**src/rtl/delay_line_ctrl.sv**
```systemverilog
// Sequencer for a RAM-based LEN-entry delay line: fill tracking, valid/ready on both sides, zero-push flush.
// Optional `define DELAY_LINE_CTRL_PRIME_EN pre-loads the line with LEN-1 zeros after reset.
module delay_line_ctrl #(
    parameter int DATA_WIDTH = 25,
    parameter int LEN        = 512
) (
    input  logic                  clk,
    input  logic                  rst_n,
    input  logic                  in_valid,
    output logic                  in_ready,
    input  logic [DATA_WIDTH-1:0] in_data,
    output logic                  out_valid,
    input  logic                  out_ready,
    output logic [DATA_WIDTH-1:0] out_data,
    input  logic                  flush,
    output logic                  flush_done,
    output logic                  sr_ce,
    output logic [DATA_WIDTH-1:0] sr_di,
    input  logic [DATA_WIDTH-1:0] sr_do
);

    localparam int CW = $clog2(LEN);
    localparam logic [CW-1:0] CNT_MAX = CW'(LEN - 1);

`ifdef DELAY_LINE_CTRL_PRIME_EN
    typedef enum logic [1:0] {FILL, RUN, FLUSH, PRIME} state_t;
    localparam state_t START_STATE = PRIME;
`else
    typedef enum logic [1:0] {FILL, RUN, FLUSH} state_t;
    localparam state_t START_STATE = FILL;
`endif

    state_t                  state_reg, state_next;
    logic [CW-1:0]           fill_cnt_reg, fill_cnt_next;
    logic [CW-1:0]           drain_cnt_reg, drain_cnt_next;
    logic                    pending_reg;
    logic                    out_valid_reg;
    logic [DATA_WIDTH-1:0]   out_data_reg;
    logic                    flush_done_reg, flush_done_next;
    logic                    active_reg;
    logic                    free;
    logic                    push_in;
    logic                    emit;
    logic                    capture;

    // active_reg keeps every combinational output low while reset is held
    assign free     = !out_valid_reg || out_ready;
    assign in_ready = active_reg && free && (state_reg == FILL || state_reg == RUN);
    assign push_in  = in_valid && in_ready;
    assign capture  = pending_reg && free;

    assign out_valid  = out_valid_reg;
    assign out_data   = out_data_reg;
    assign flush_done = flush_done_reg;

    always_comb begin
        state_next      = state_reg;
        fill_cnt_next   = fill_cnt_reg;
        drain_cnt_next  = drain_cnt_reg;
        flush_done_next = 1'b0;
        sr_ce           = 1'b0;
        sr_di           = '0;
        emit            = 1'b0;
        case (state_reg)
            FILL: begin
                if (push_in) begin
                    sr_ce         = 1'b1;
                    sr_di         = in_data;
                    fill_cnt_next = fill_cnt_reg + CW'(1);
                    if (fill_cnt_reg == CNT_MAX - CW'(1))
                        state_next = RUN;
                end
                if (flush) begin
                    if (push_in || fill_cnt_reg != '0) begin
                        state_next     = FLUSH;
                        drain_cnt_next = CNT_MAX;
                    end else begin
                        flush_done_next = 1'b1;
                    end
                end
            end
            RUN: begin
                if (push_in) begin
                    sr_ce = 1'b1;
                    sr_di = in_data;
                    emit  = 1'b1;
                end
                if (flush) begin
                    state_next     = FLUSH;
                    drain_cnt_next = CNT_MAX;
                end
            end
            FLUSH: begin
                // Always LEN-1 zero pushes; only the last fill_cnt of them carry real samples out.
                if (free) begin
                    sr_ce          = 1'b1;
                    emit           = (drain_cnt_reg <= fill_cnt_reg);
                    drain_cnt_next = drain_cnt_reg - CW'(1);
                    if (drain_cnt_reg <= fill_cnt_reg)
                        fill_cnt_next = fill_cnt_reg - CW'(1);
                    if (drain_cnt_reg == CW'(1)) begin
                        state_next      = FILL;
                        flush_done_next = 1'b1;
                    end
                end
            end
`ifdef DELAY_LINE_CTRL_PRIME_EN
            PRIME: begin
                if (active_reg) begin
                    sr_ce          = 1'b1;
                    drain_cnt_next = drain_cnt_reg - CW'(1);
                    if (drain_cnt_reg == CW'(1)) begin
                        state_next    = RUN;
                        fill_cnt_next = CNT_MAX;
                    end
                end
            end
`endif
            default: state_next = START_STATE;
        endcase
    end

    always_ff @(posedge clk or negedge rst_n) begin
        if (!rst_n) begin
            state_reg      <= START_STATE;
            fill_cnt_reg   <= '0;
            drain_cnt_reg  <= CNT_MAX;
            pending_reg    <= 1'b0;
            out_valid_reg  <= 1'b0;
            out_data_reg   <= '0;
            flush_done_reg <= 1'b0;
            active_reg     <= 1'b0;
        end else begin
            state_reg      <= state_next;
            fill_cnt_reg   <= fill_cnt_next;
            drain_cnt_reg  <= drain_cnt_next;
            flush_done_reg <= flush_done_next;
            active_reg     <= 1'b1;
            // A held capture is safe: no push can occur until the output register frees up, so sr_do is stable.
            pending_reg    <= emit || (pending_reg && !free);
            if (capture) begin
                out_valid_reg <= 1'b1;
                out_data_reg  <= sr_do;
            end else if (out_ready) begin
                out_valid_reg <= 1'b0;
            end
        end
    end

endmodule

```
**config.mk**
```make
export PLATFORM = ihp-sg13g2
export DESIGN_NAME = delay_line_ctrl
export DESIGN_NICKNAME = d
export VERILOG_FILES = /design/src/rtl/delay_line_ctrl.sv
export SDC_FILE = /design/constraint.sdc
export NUM_CORES = 1
export LEC_CHECK = 0
export BUFFER_PORTS_ARGS = -buffer_cell sg13g2_buf_4
export CORE_MARGIN = 20
export CORE_UTILIZATION = 35
export CTS_CLUSTER_SIZE = 8
export DETAILED_ROUTE_END_ITERATION = 12
export SLEW_MARGIN = 5
export SYNTH_ARGS = -nofsm -noshare
export SYNTH_HDL_FRONTEND = slang
export SYNTH_SLANG_ARGS = --single-unit
```
**constraint.sdc**
```tcl
create_clock -name clk -period 1.7 [get_ports clk]
set_clock_uncertainty 0.2 [all_clocks]
set_input_delay 0.255 -clock clk [delete_from_list [all_inputs] [get_ports clk]]
set_output_delay 0.255 -clock clk [all_outputs]
set_load 0.05 [all_outputs]
```
==> run summary, run 1 <==
The run finished with clean final reports. After detailed routing, the average wire length per cell comes to 26.5 um. Synthesis produced a netlist whose cell count is 263. For the pin with the worst max-slew slack, the measured transition is 268 ps.

The highest metal layer carrying signal wires in the routed design is Metal4. The number of core rows came out at 29. The Yosys warning count came out at 1. Synthesis produced a netlist with a net count of 318. Metal4 layer wire length in the routed design: 271 um. Max-cap violations in this run came to 0. The number of max-slew violations in the final report came out at 0.

The global-route congestion overflow total was 0. Setup violations remaining at the end of the flow were counted as 0. Cell internal power was estimated by the tool at 2.38 mW. The tools report the initial core utilization as 36.8%. The most used cell along the critical path was buf_4.

For this run, the slowest stage of the critical path takes 220 ps. The terminus of the critical flop-to-flop path is fill_cnt_reg[4]. The final critical path takes up 93.3% of the cycle. The detailed router placed 2367 vias in this run. The type of the tightest min-delay check was in -> reg. The first-pass detailed-route iteration total came out at 4. The power density normalized to cell area came out at 491 nW/um2.

The arrival time reported for the critical path endpoint is 1130 ps, and the depth of the CTS H-tree is 3. The minimum period implied by the final worst setup slack is 1590 ps. For the worst-case setup slack after placement, the log shows 78.5 ps.

The critical path class was reg -> out. For this run, the register share of the synthesized area comes to 51.9%. The final hold violation count came out at 0.

The clock passes through at most 2 buffers. The share of total power dissipated in sequential elements is 58.6%. Entering global routing, the biggest net connects 9 pins.

The first global-routing pass estimated 16.4 mm of wire. The tools report the tapcell count as 0. The net switching power figure is 0.928 mW. The multi-input combinational cells in the finished layout cover a total of 2030 um2. After the first detailed-routing iteration, the DRC count stood at 74.

The run gives 230 ps as the clock network latency to the later pin of the worst-skew pair. Worst hold slack after final layout: 18.5 ps. The run gives 9 as the total clock buffers created by CTS. The count of nets left with antenna violations once routing finished came out at 0. Once detailed placement completed, the half-perimeter wirelength came to 9.03 mm. For the share of total power in the clock network, the log shows 13.9%.

The final layout contains routed wiring with a total length of 11.1 mm. The number of synthesized register bits was 49. Compared with the post-synthesis result, the final layout area differs by 45.6%.

The fraction of power spent switching nets was 28.1%; the detailed-route DRC error count was 0. Summing every instance area after synthesis gives 4620 um2. The run gives 679 as the number of fill cells. By area the synthesized netlist is led by dfrbpq_1 (52%), mux2_1 (9.8%), o21ai_1 (5.7%).

The final worst-path setup slack is 114 ps. For this run, the post-layout net count is 468. The tools report the type of element launching the critical path as a register.

In this run the static leakage power is 424 nW. A synthesized cell averages 17.6 um2. After clock tree synthesis, the clock-pin slew on the worst setup and hold paths is 50 ps. STA classifies the critical path endpoint as a primary output.

Of all cell types, the one taking the most synthesized area is dfrbpq_1. Across the VDD grid, the largest voltage drop is 5900 uV. Of all nets on the critical path, the largest fanout is 8.

The logs give 0 for the max-fanout violation count and 0 for the number of antenna cells inserted. Setup repair after global routing left no endpoint under its margin. The sequential cells in the finished layout cover a total of 2400 um2. At the worst endpoint, the required time is 1240 ps. The total global-route track usage came out at 6.12%. The congestion estimate from routability-driven global placement came to 0.534. For the worst flop-to-flop path, the logic depth is 7.

The library cell used as clock root buffer is buf_4. Once placement completed, the tool counted placed cells totaling 386. Launching point of the worst reg2reg path: drain_cnt_reg[2]. After detailed routing, the number of vias per cell comes to 5.66. The portion of synthesized cell area occupied by the leading cell type came out at 51.9%. The number of non-filler instances in the completed layout is 418. The clock drives 49 sinks.

The setup check on the worst reg-to-reg path leaves a slack of 230 ps. Wire segments on Metal3 add up to 4.64 mm in the final route. The run gives 12600 um2 as the area of the placeable core.

The tools report the capture point of the critical path as sr_di[22]. The worst-path cell with the longest stage delay was dfrbpq_2. After detailed routing, the wire length on Metal2 is 6.14 mm. The sum of internal, switching and leakage power is 3.31 mW.

The number of antenna violations at the first check in global routing came out at 0. Maximum clock frequency: 631 MHz. The critical path goes through inv_2, and3_2, and2_2, buf_4, and2_1, buf_4. Headroom to the max-slew limit came out at 89.3%. Measured along the y axis, the die boundary spans 155 um.

The register with the most flip-flops in the layout has 25 of them. The tools report the area of the die as 24000 um2. TritonCTS built the clock tree. Tracing the worst setup path back leads to its startpoint at state_reg[1]. The number of different library cells used by synthesis comes to 31. The number of global-route vias before repair was 2389. In this run the horizontal extent of the chip is 155 um. The fraction of final layout cells sized beyond drive strength 1 works out to 31.6%. The boundary pin count is 109, and the count of buffers inserted at the top-level ports is 108. Combinational logic burns 27.5% of the power.
[power by group through the flow]
stage / clock network, mW / registers, mW / logic, mW
2_1_floorplan: 0 / 1.89 / 0.642
3_3_place_gp: 0 / 1.95 / 0.866
3_5_place_dp: 0 / 1.96 / 0.878
4_1_cts: 0.475 / 1.93 / 0.889
5_1_grt: 0.514 / 1.95 / 0.996
6_report: 0.459 / 1.94 / 0.911
[metrics by stage]
step | TNS, ps | instance area (um2) | util (%)
after floorplan | -377 | 4620 | -
after global placement | 0 | 6290 | 50.0
after detailed placement | 0 | 6290 | 50.0
after CTS | 0 | 6480 | 51.6
after global routing | 0 | 6730 | 53.5
final | 0 | 6730 | 53.5
[cell families after synthesis]
family | share of synthesized area (%)
multiplexers | 9.81
AO/OA/AOI/OAI | 8.79
other | 0.157
buffers and inverters | 4.08
AND/OR/NAND/NOR | 22.1
flip-flops | 51.9
XOR/XNOR | 3.14
[what timing repair did]
action                                 CTS  global route
hold buffers                             1            13
setup buffers                            0             2
pin swaps                                0             1
endpoints found under the hold margin    1            13
resized for setup                        4             4
setup endpoints to repair               20            20
[Yosys cell counts, drive strengths merged]
| cell type | count |
|---|---|
| nand2b | 5 |
| or3 | 1 |
| dfrbpq | 49 |
| xnor2 | 10 |
| buf | 15 |
| and2 | 28 |
| nor2b | 2 |
| and4 | 1 |
| mux2 | 25 |
| nand4 | 6 |
| tiehi | 1 |
| or2 | 2 |
| inv | 8 |
| a21oi | 7 |
| and3 | 3 |
| nand2 | 21 |
| nor3 | 6 |
| nand3b | 2 |
| a22oi | 2 |
| nor4 | 2 |
| nand3 | 19 |
| a221oi | 4 |
| o21ai | 29 |
| nor2 | 15 |
[cell type report]
class | count | share of cell area [%]
multi-input combinational | 190 | 30.1
timing repair buffer | 154 | 30.9
sequential | 49 | 35.7
clock inverter | 7 | 0.566
inverter | 8 | 0.674
clock buffer | 9 | 1.94
tie | 1 | 0.108
[worst min-delay path by stage]
stage	start	end	slack [ps]	cells after the start
after detailed placement	pending_reg	out_valid	90	1
after floorplan	pending_reg	out_valid	70	1
after global routing	sr_do[20]	out_data[20]	-2	2
final	sr_do[12]	out_data[12]	20	2
after CTS	sr_do[22]	out_data[22]	0.3	2
after global placement	pending_reg	out_valid	90	1
[worst max-delay path, delay by kind of cell, from the launching register on]
family,cells,cell delay [ps]
buffers and inverters,3,310
DFF,1,220
and+or+nand+nor,3,370
[cell usage in the layout, fill, tap and decap left out, types with 15 or more instances in the layout]
master	count
buf_1	25
buf_4	121
mux2_1	25
o21ai_1	29
dfrbpq_1	48
nor2_1	15
nand2_1	20
and2_1	27
nand3_1	19
[layer usage]
layer / global-route usage, % / vias to the layer above
Metal5: 0 / -
Metal4: 0 / 0
Metal3: 9.05 / 48
Metal2: 16.3 / 1066
Metal1: - / 1253
Power figures use the tool's default switching activity.
==> run 2, diff against run 1 <==
BUFFER_PORTS_ARGS = not set   (was -buffer_cell sg13g2_buf_4)
DONT_BUFFER_PORTS = 1   (was not set)
==> run 2 against run 1 <==
Compared with the run above: clock power decreased by 0.9%; power decreased by 1.4%; combinational power is 5.2% lower; sequential power about the same; worst setup slack worse by 13 ps; die area unchanged; non-clock buffer count down 78; maximum frequency fell by 0.81%; utilization decreased by 6.6 points; critical path type unchanged; register-to-register slack got worse by 80 ps; the flow now finishes with violations (max-fanout violations).
==> run summary, run 2 (synthesis gave the netlist of run 1 again) <==
The depth of the CTS H-tree was 3 (unchanged). The critical path class was reg -> out (unchanged). The maximum clock insertion buffer count is 2 (unchanged).

The weighted congestion reported at the end of routability-driven placement was 0.536 (was 0.534); the clock-pin transition on the worst setup and hold timing paths was 50 ps (about the same). The number of nets with antenna violations after detailed routing came out at 0 (unchanged). Top library cells by usage in the layout, fill and taps aside: dfrbpq_1 (49), o21ai_1 (29), and2_1 (27) (was buf_4 (121), dfrbpq_1 (48), o21ai_1 (29)). The die outline width works out to 155 um (unchanged). The first-pass detailed-route iteration total is 4 (unchanged). The sink of the worst hold path is out_valid (was out_data[12]). Power density normalized to cell area: 552 nW/um2 (was 491 nW/um2). The mean number of vias per cell was 6.27 (was 5.66).

The total routed wirelength is 10.5 mm (was 11.1 mm). The run gives 1 (was 0) as the max-fanout violation count. Worst hold slack after final layout: 19.1 ps (was 18.5 ps).

The type of the tightest min-delay check was in -> reg (unchanged). Maximum number of pins on one net before global-route repair: 50 (was 9). The run gives 29 (unchanged) as the number of core rows. The hold path startpoint was out_ready (was sr_do[12]). The number of sinks driven by the clock tree is 49 (unchanged), and the actual transition at the worst max-transition pin is 287 ps (was 268 ps). The run finished, with violations left.

The final reports fail on max-fanout violations. The tools report the source of the critical timing path as state_reg[1] (unchanged). The final-stage net count was 390 (was 468).

The die height is 155 um (unchanged), and the number of fill cells is 707 (was 679). The number of global-route vias before repair is 2152 (was 2389). The count of buffers inserted at the top-level ports is 0 (was 108). TritonCTS built the clock tree.

Endpoint class of the critical path: a primary output (unchanged). The library cell used as clock root buffer is buf_4 (unchanged). Fraction of final layout cells sized beyond drive strength 1: 14.1% (was 31.6%). Number of antenna violations at the first check in global routing: 0 (unchanged). The cell total after placement was 297 (was 386); the iteration-0 DRC count of the detailed router was 86 (was 74). The flip-flop count of the largest register, all copies and words added is 25 (unchanged), and the area growth from synthesis to layout is 27.6% (was 45.6%). The boundary pin count is 109 (unchanged). The required arrival time at the worst endpoint is 1240 ps (about the same). Setup repair after global routing left no endpoint under its margin. The tapcell count is 0 (unchanged). For the number of max-slew violations in the final report, the log shows 0 (unchanged).

The type of element launching the critical path is a register (unchanged). Maximum clock frequency: 625 MHz (was 631 MHz). The clock network latency to the later pin of the worst-skew pair is 230 ps (about the same), and the wire length of the first global-routing pass is 15.4 mm (was 16.4 mm). The highest ir drop seen on vdd was 6090 uV (was 5900 uV); the final hold violation count was 0 (unchanged). The count of maximum capacitance violations was 0 (unchanged).

The worst setup slack for register-to-register paths was 150 ps (was 230 ps); the post-route clock period utilization was 94.1% (was 93.3%). The depth of the worst register-to-register path was 7 (unchanged); the initial core utilization was 36.8% (unchanged). The minimum period implied by the final worst setup slack works out to 1600 ps (was 1590 ps).

The number of failing setup endpoints in the final timing report was 0 (unchanged). The commonest non-fill, non-tap cell in the layout is dfrbpq_1 (was buf_4). The largest fanout on the critical path is 6 (was 8), and the detailed-route DRC error count is 0 (unchanged).

The static leakage was 467 nW (was 424 nW); the global-route congestion overflow total was 0 (unchanged). The terminus of the critical flop-to-flop path was drain_cnt_reg[0] (was fill_cnt_reg[4]). The arrival time reported for the critical path endpoint is 1140 ps (was 1130 ps), and the HPWL after detailed placement is 7.78 mm (was 9.03 mm). The launching point of the worst reg2reg path was fill_cnt_reg[0] (was drain_cnt_reg[2]). The area of the placeable core was 12600 um2 (unchanged).

The area of the die was 24000 um2 (unchanged). The total clock buffers created by CTS is 9 (unchanged). The per-cell routed wire length works out to 30.8 um (was 26.5 um). The run gives 2132 (was 2367) as the via count.

The relative slew slack was 88.5% (was 89.3%); the cell count of the worst hold path was 2 (unchanged). The run gives 0 (unchanged) as the number of antenna cells inserted. The number of non-filler instances in the completed layout is 340 (was 418), and the total global-route track usage is 5.89% (was 6.12%).
run 2: changes by cell type in the layout (fill, tap and decap cells not counted):
cell / delta
buf_2: +3
buf_8: +24
buf_4: -111
dlygate4sd3_1: +12
buf_1: -7
dfrbpq_2: -1
buf_16: +1
dfrbpq_1: +1
run 2: power by group:
part,switching [mW],internal (mW)
logic,0.502,0.362
clock network,0.248,0.207
registers,0.161,1.78
run 2: per-layer routing:
layer / wire length (um) / track usage (%)
Metal5: 0 / 0
Metal4: 186 / 0
Metal3: 4320 / 8.51
Metal2: 5950 / 16.0
run 2: final cells by class:
class	count	area [um2]	area share, %
tie cells	1	7.26	0.123
clock buffers	9	131	2.21
inverters	8	45.4	0.769
flip-flops and latches	49	2400	40.7
repair buffers	76	1250	21.2
multi-input cells	190	2030	34.4
clock inverters	7	38.1	0.646
run 2: metrics by stage:
| stage | util, % | setup WS [ps] | instance area [um2] | TNS (ps) | total power [mW] |
|---|---|---|---|---|---|
| after floorplan | - | -18.8 | 4620 | -377 | 2.53 |
| after global placement | 41.8 | 187 | 5250 | 0 | 2.74 |
| after detailed placement | 41.8 | 147 | 5250 | 0 | 2.76 |
| after CTS | 46.5 | 18.3 | 5850 | 0 | 3.25 |
| after global routing | 46.9 | 5.06 | 5900 | 0 | 3.41 |
| final | 46.9 | 101 | 5900 | 0 | 3.26 |
run 2: worst max-delay path by stage:
stage / slack [ps] / cells past startpoint / to
after floorplan: -20 / 6 / sr_di[10]
after global placement: 190 / 6 / sr_di[16]
after detailed placement: 150 / 6 / sr_di[21]
after CTS: 20 / 6 / sr_di[21]
after global routing: 5 / 6 / sr_di[2]
final: 100 / 6 / sr_di[2]
run 2: timing repair:
item                                    4_1_cts  5_1_grt
endpoints found under the setup margin       24       24
hold buffers                                 26        1
gates resized for setup                       4        1
setup buffers                                 0        0
endpoints found under the hold margin        77       49
run 2: critical path, cell delays in order (launching register included):
cell and delay (ps):
dfrbpq_1 220, inv_2 70, and3_2 140, and2_2 150, buf_2 120, and2_1 120, buf_8 100
==> run 3, diff against run 2 <==
PLACE_DENSITY = 0.56   (was not set)
==> run 3 against run 2 <==
Compared with the run above: the flow still finishes with violations (max-fanout violations); die area unchanged; utilization increased by 0.32 points; combinational power increased by 6.4%; cell count increased by 1.8%; clock power increased by 1%; worst setup slack improved by 20 ps; final area increased by 0.68%; largest cell class unchanged.
==> run summary, run 3 (synthesis gave the netlist of run 1 again) <==
Top library cells by usage in the layout, fill and taps aside: dfrbpq_1 (49), o21ai_1 (29), and2_1 (27) (unchanged). The number of non-filler instances in the completed layout was 346 (was 340); the number of antenna cells inserted was 0 (unchanged). The flip-flop count of the largest register, all copies and words added works out to 25 (unchanged). The detailed-route DRC error count is 0 (unchanged). For the highest ir drop seen on vdd, the log shows 6720 uV (was 6090 uV). Final hold violation count: 0 (unchanged).

For the number of antenna violations at the first check in global routing, the log shows 0 (unchanged). The required arrival time at the worst endpoint is 1600 ps (was 1240 ps), and the relative slew slack is 86.6% (was 88.5%). The mean number of vias per cell was 6.09 (was 6.27). The commonest non-fill, non-tap cell in the layout is dfrbpq_1 (unchanged). The tools report the via count as 2106 (was 2132).

The area growth from synthesis to layout is 28.5% (was 27.6%), and the number of nets with antenna violations after detailed routing is 0 (unchanged). The total clock buffers created by CTS was 9 (unchanged). The type of element launching the critical path was a register (unchanged).

The initial core utilization is 36.8% (unchanged). For the count of maximum capacitance violations, the log shows 0 (unchanged). The flow ran to the end, but the final reports show violations. The final worst-path setup slack was 122 ps (was 101 ps).

Number of sinks driven by the clock tree: 49 (unchanged). The tools report the library cell used as clock root buffer as buf_4 (unchanged). The run gives 300 (was 297) as the cell total after placement. Area of the placeable core: 12600 um2 (unchanged). TritonCTS built the clock tree.

The power density normalized to cell area is 552 nW/um2 (about the same), and the number of fill cells is 731 (was 707). The wire length of the first global-routing pass came out at 15.6 mm (was 15.4 mm). The die outline width was 155 um (unchanged). The run gives 0 (unchanged) as the number of failing setup endpoints in the final timing report. Iteration-0 DRC count of the detailed router: 102 (was 86). For the arrival time reported for the critical path endpoint, the log shows 1480 ps (was 1140 ps). For the HPWL after detailed placement, the log shows 7.87 mm (was 7.78 mm). The actual transition at the worst max-transition pin works out to 336 ps (was 287 ps).

The run gives 461 nW (was 467 nW) as the static leakage. Violations in the final reports: max-fanout violations (unchanged). The fraction of final layout cells sized beyond drive strength 1 was 13.3% (was 14.1%); the first-pass detailed-route iteration total was 4 (unchanged). The logs give 0 (unchanged) for the number of max-slew violations in the final report and 3 (unchanged) for the depth of the CTS H-tree. Worst-case setup slack after placement: 149 ps (was 147 ps).

The per-cell routed wire length came out at 29.8 um (was 30.8 um). The run gives 2 (unchanged) as the maximum clock insertion buffer count. The logs give 2267 (was 2152) for the number of global-route vias before repair and 5.82% (was 5.89%) for the total global-route track usage. The global-route congestion overflow total was 0 (unchanged); the tapcell count was 0 (unchanged). The clock-pin transition on the worst setup and hold timing paths is 50 ps (about the same), and the area of the die is 24000 um2 (unchanged). For the max-fanout violation count, the log shows 1 (unchanged). The count of buffers inserted at the top-level ports is 0 (unchanged). Type of the tightest min-delay check: in -> async (was in -> reg). Setup repair after global routing left no endpoint under its margin.

The logs give 230 ps (about the same) for the clock network latency to the later pin of the worst-skew pair and 396 (was 390) for the final-stage net count. The share of the core filled with cells in the final layout is 47.2% (was 46.9%), and the total routed wirelength is 10.3 mm (was 10.5 mm). The tools report the maximum clock frequency as 634 MHz (was 625 MHz). The weighted congestion reported at the end of routability-driven placement is 0.537 (was 0.536), and the minimum period implied by the final worst setup slack is 1580 ps (was 1600 ps). The boundary pin count was 109 (unchanged); the post-route clock period utilization was 92.8% (was 94.1%).

The maximum number of pins on one net before global-route repair came out at 50 (unchanged). The run gives 29 (unchanged) as the number of core rows. The endpoint class of the critical path is a register (was a primary output).

Critical path class: reg -> reg (was reg -> out). The die height is 155 um (unchanged). The largest fanout on the critical path came out at 6 (unchanged).
run 3: changes by cell type in the layout (fill, tap and decap cells not counted):
cell and change:
buf_1 +8, buf_2 -2
run 3: what timing repair did:
action,CTS,global route
setup buffers,0,3
hold buffers,26,1
setup endpoints to repair,22,22
resized for setup,4,2
hold endpoints to repair,77,49
pin swaps,0,1
run 3: where the power goes:
| group | switching [mW] | internal (mW) |
|---|---|---|
| Clock | 0.252 | 0.207 |
| Combinational | 0.547 | 0.373 |
| Sequential | 0.124 | 1.78 |
| Total | 0.923 | 2.36 |
run 3: worst max-delay path, cell delays in order, from the launching register on:
cell	delay, ps
dfrbpq_1	230
or3_1	170
nor3_2	90
nand4_1	130
o21ai_1	310
buf_1	180
o21ai_1	80
o21ai_1	50
run 3: metrics by stage:
step | instance area [um2] | hold WS [ps] | setup TNS, ps | power, mW
global placement | 5270 | 84.6 | 0 | 2.76
CTS | 5870 | -58.8 | 0 | 3.28
global route | 5940 | 16.3 | 0 | 3.45
finish | 5940 | 52.5 | 0 | 3.28
floorplan | 4620 | 73.4 | -377 | 2.53
detailed placement | 5270 | 88.4 | 0 | 2.77
run 3: area by class of cell:
type | count | area [um2] | share of cell area [%]
clock inverter | 7 | 38.1 | 0.641
clock buffer | 9 | 131 | 2.20
sequential | 49 | 2400 | 40.4
timing repair buffer | 82 | 1290 | 21.7
inverter | 8 | 45.4 | 0.764
multi-input combinational | 190 | 2030 | 34.1
tie | 1 | 7.26 | 0.122
run 3: path summary, 6_finish.rpt:
path                                       from                to  slack, ps  depth (start not counted)
max in group asynchronous                 rst_n      out_data[11]       1200                          1
worst max register to register  fill_cnt_reg[2]  drain_cnt_reg[6]        120                          7
min in group clk                      out_ready       pending_reg         90                          5
worst max-delay path            fill_cnt_reg[2]  drain_cnt_reg[6]        120                          7
worst min register to register      pending_reg         out_valid        110                          1
worst min-delay path                      rst_n  drain_cnt_reg[1]         50                          1
run 3: routing by layer:
metal	part of all wire (%)	routed length, um	global-route usage (%)
Metal5	0	0	0
Metal4	1.8	186	0
Metal2	54	5620	14.7
Metal3	44	4510	9.24
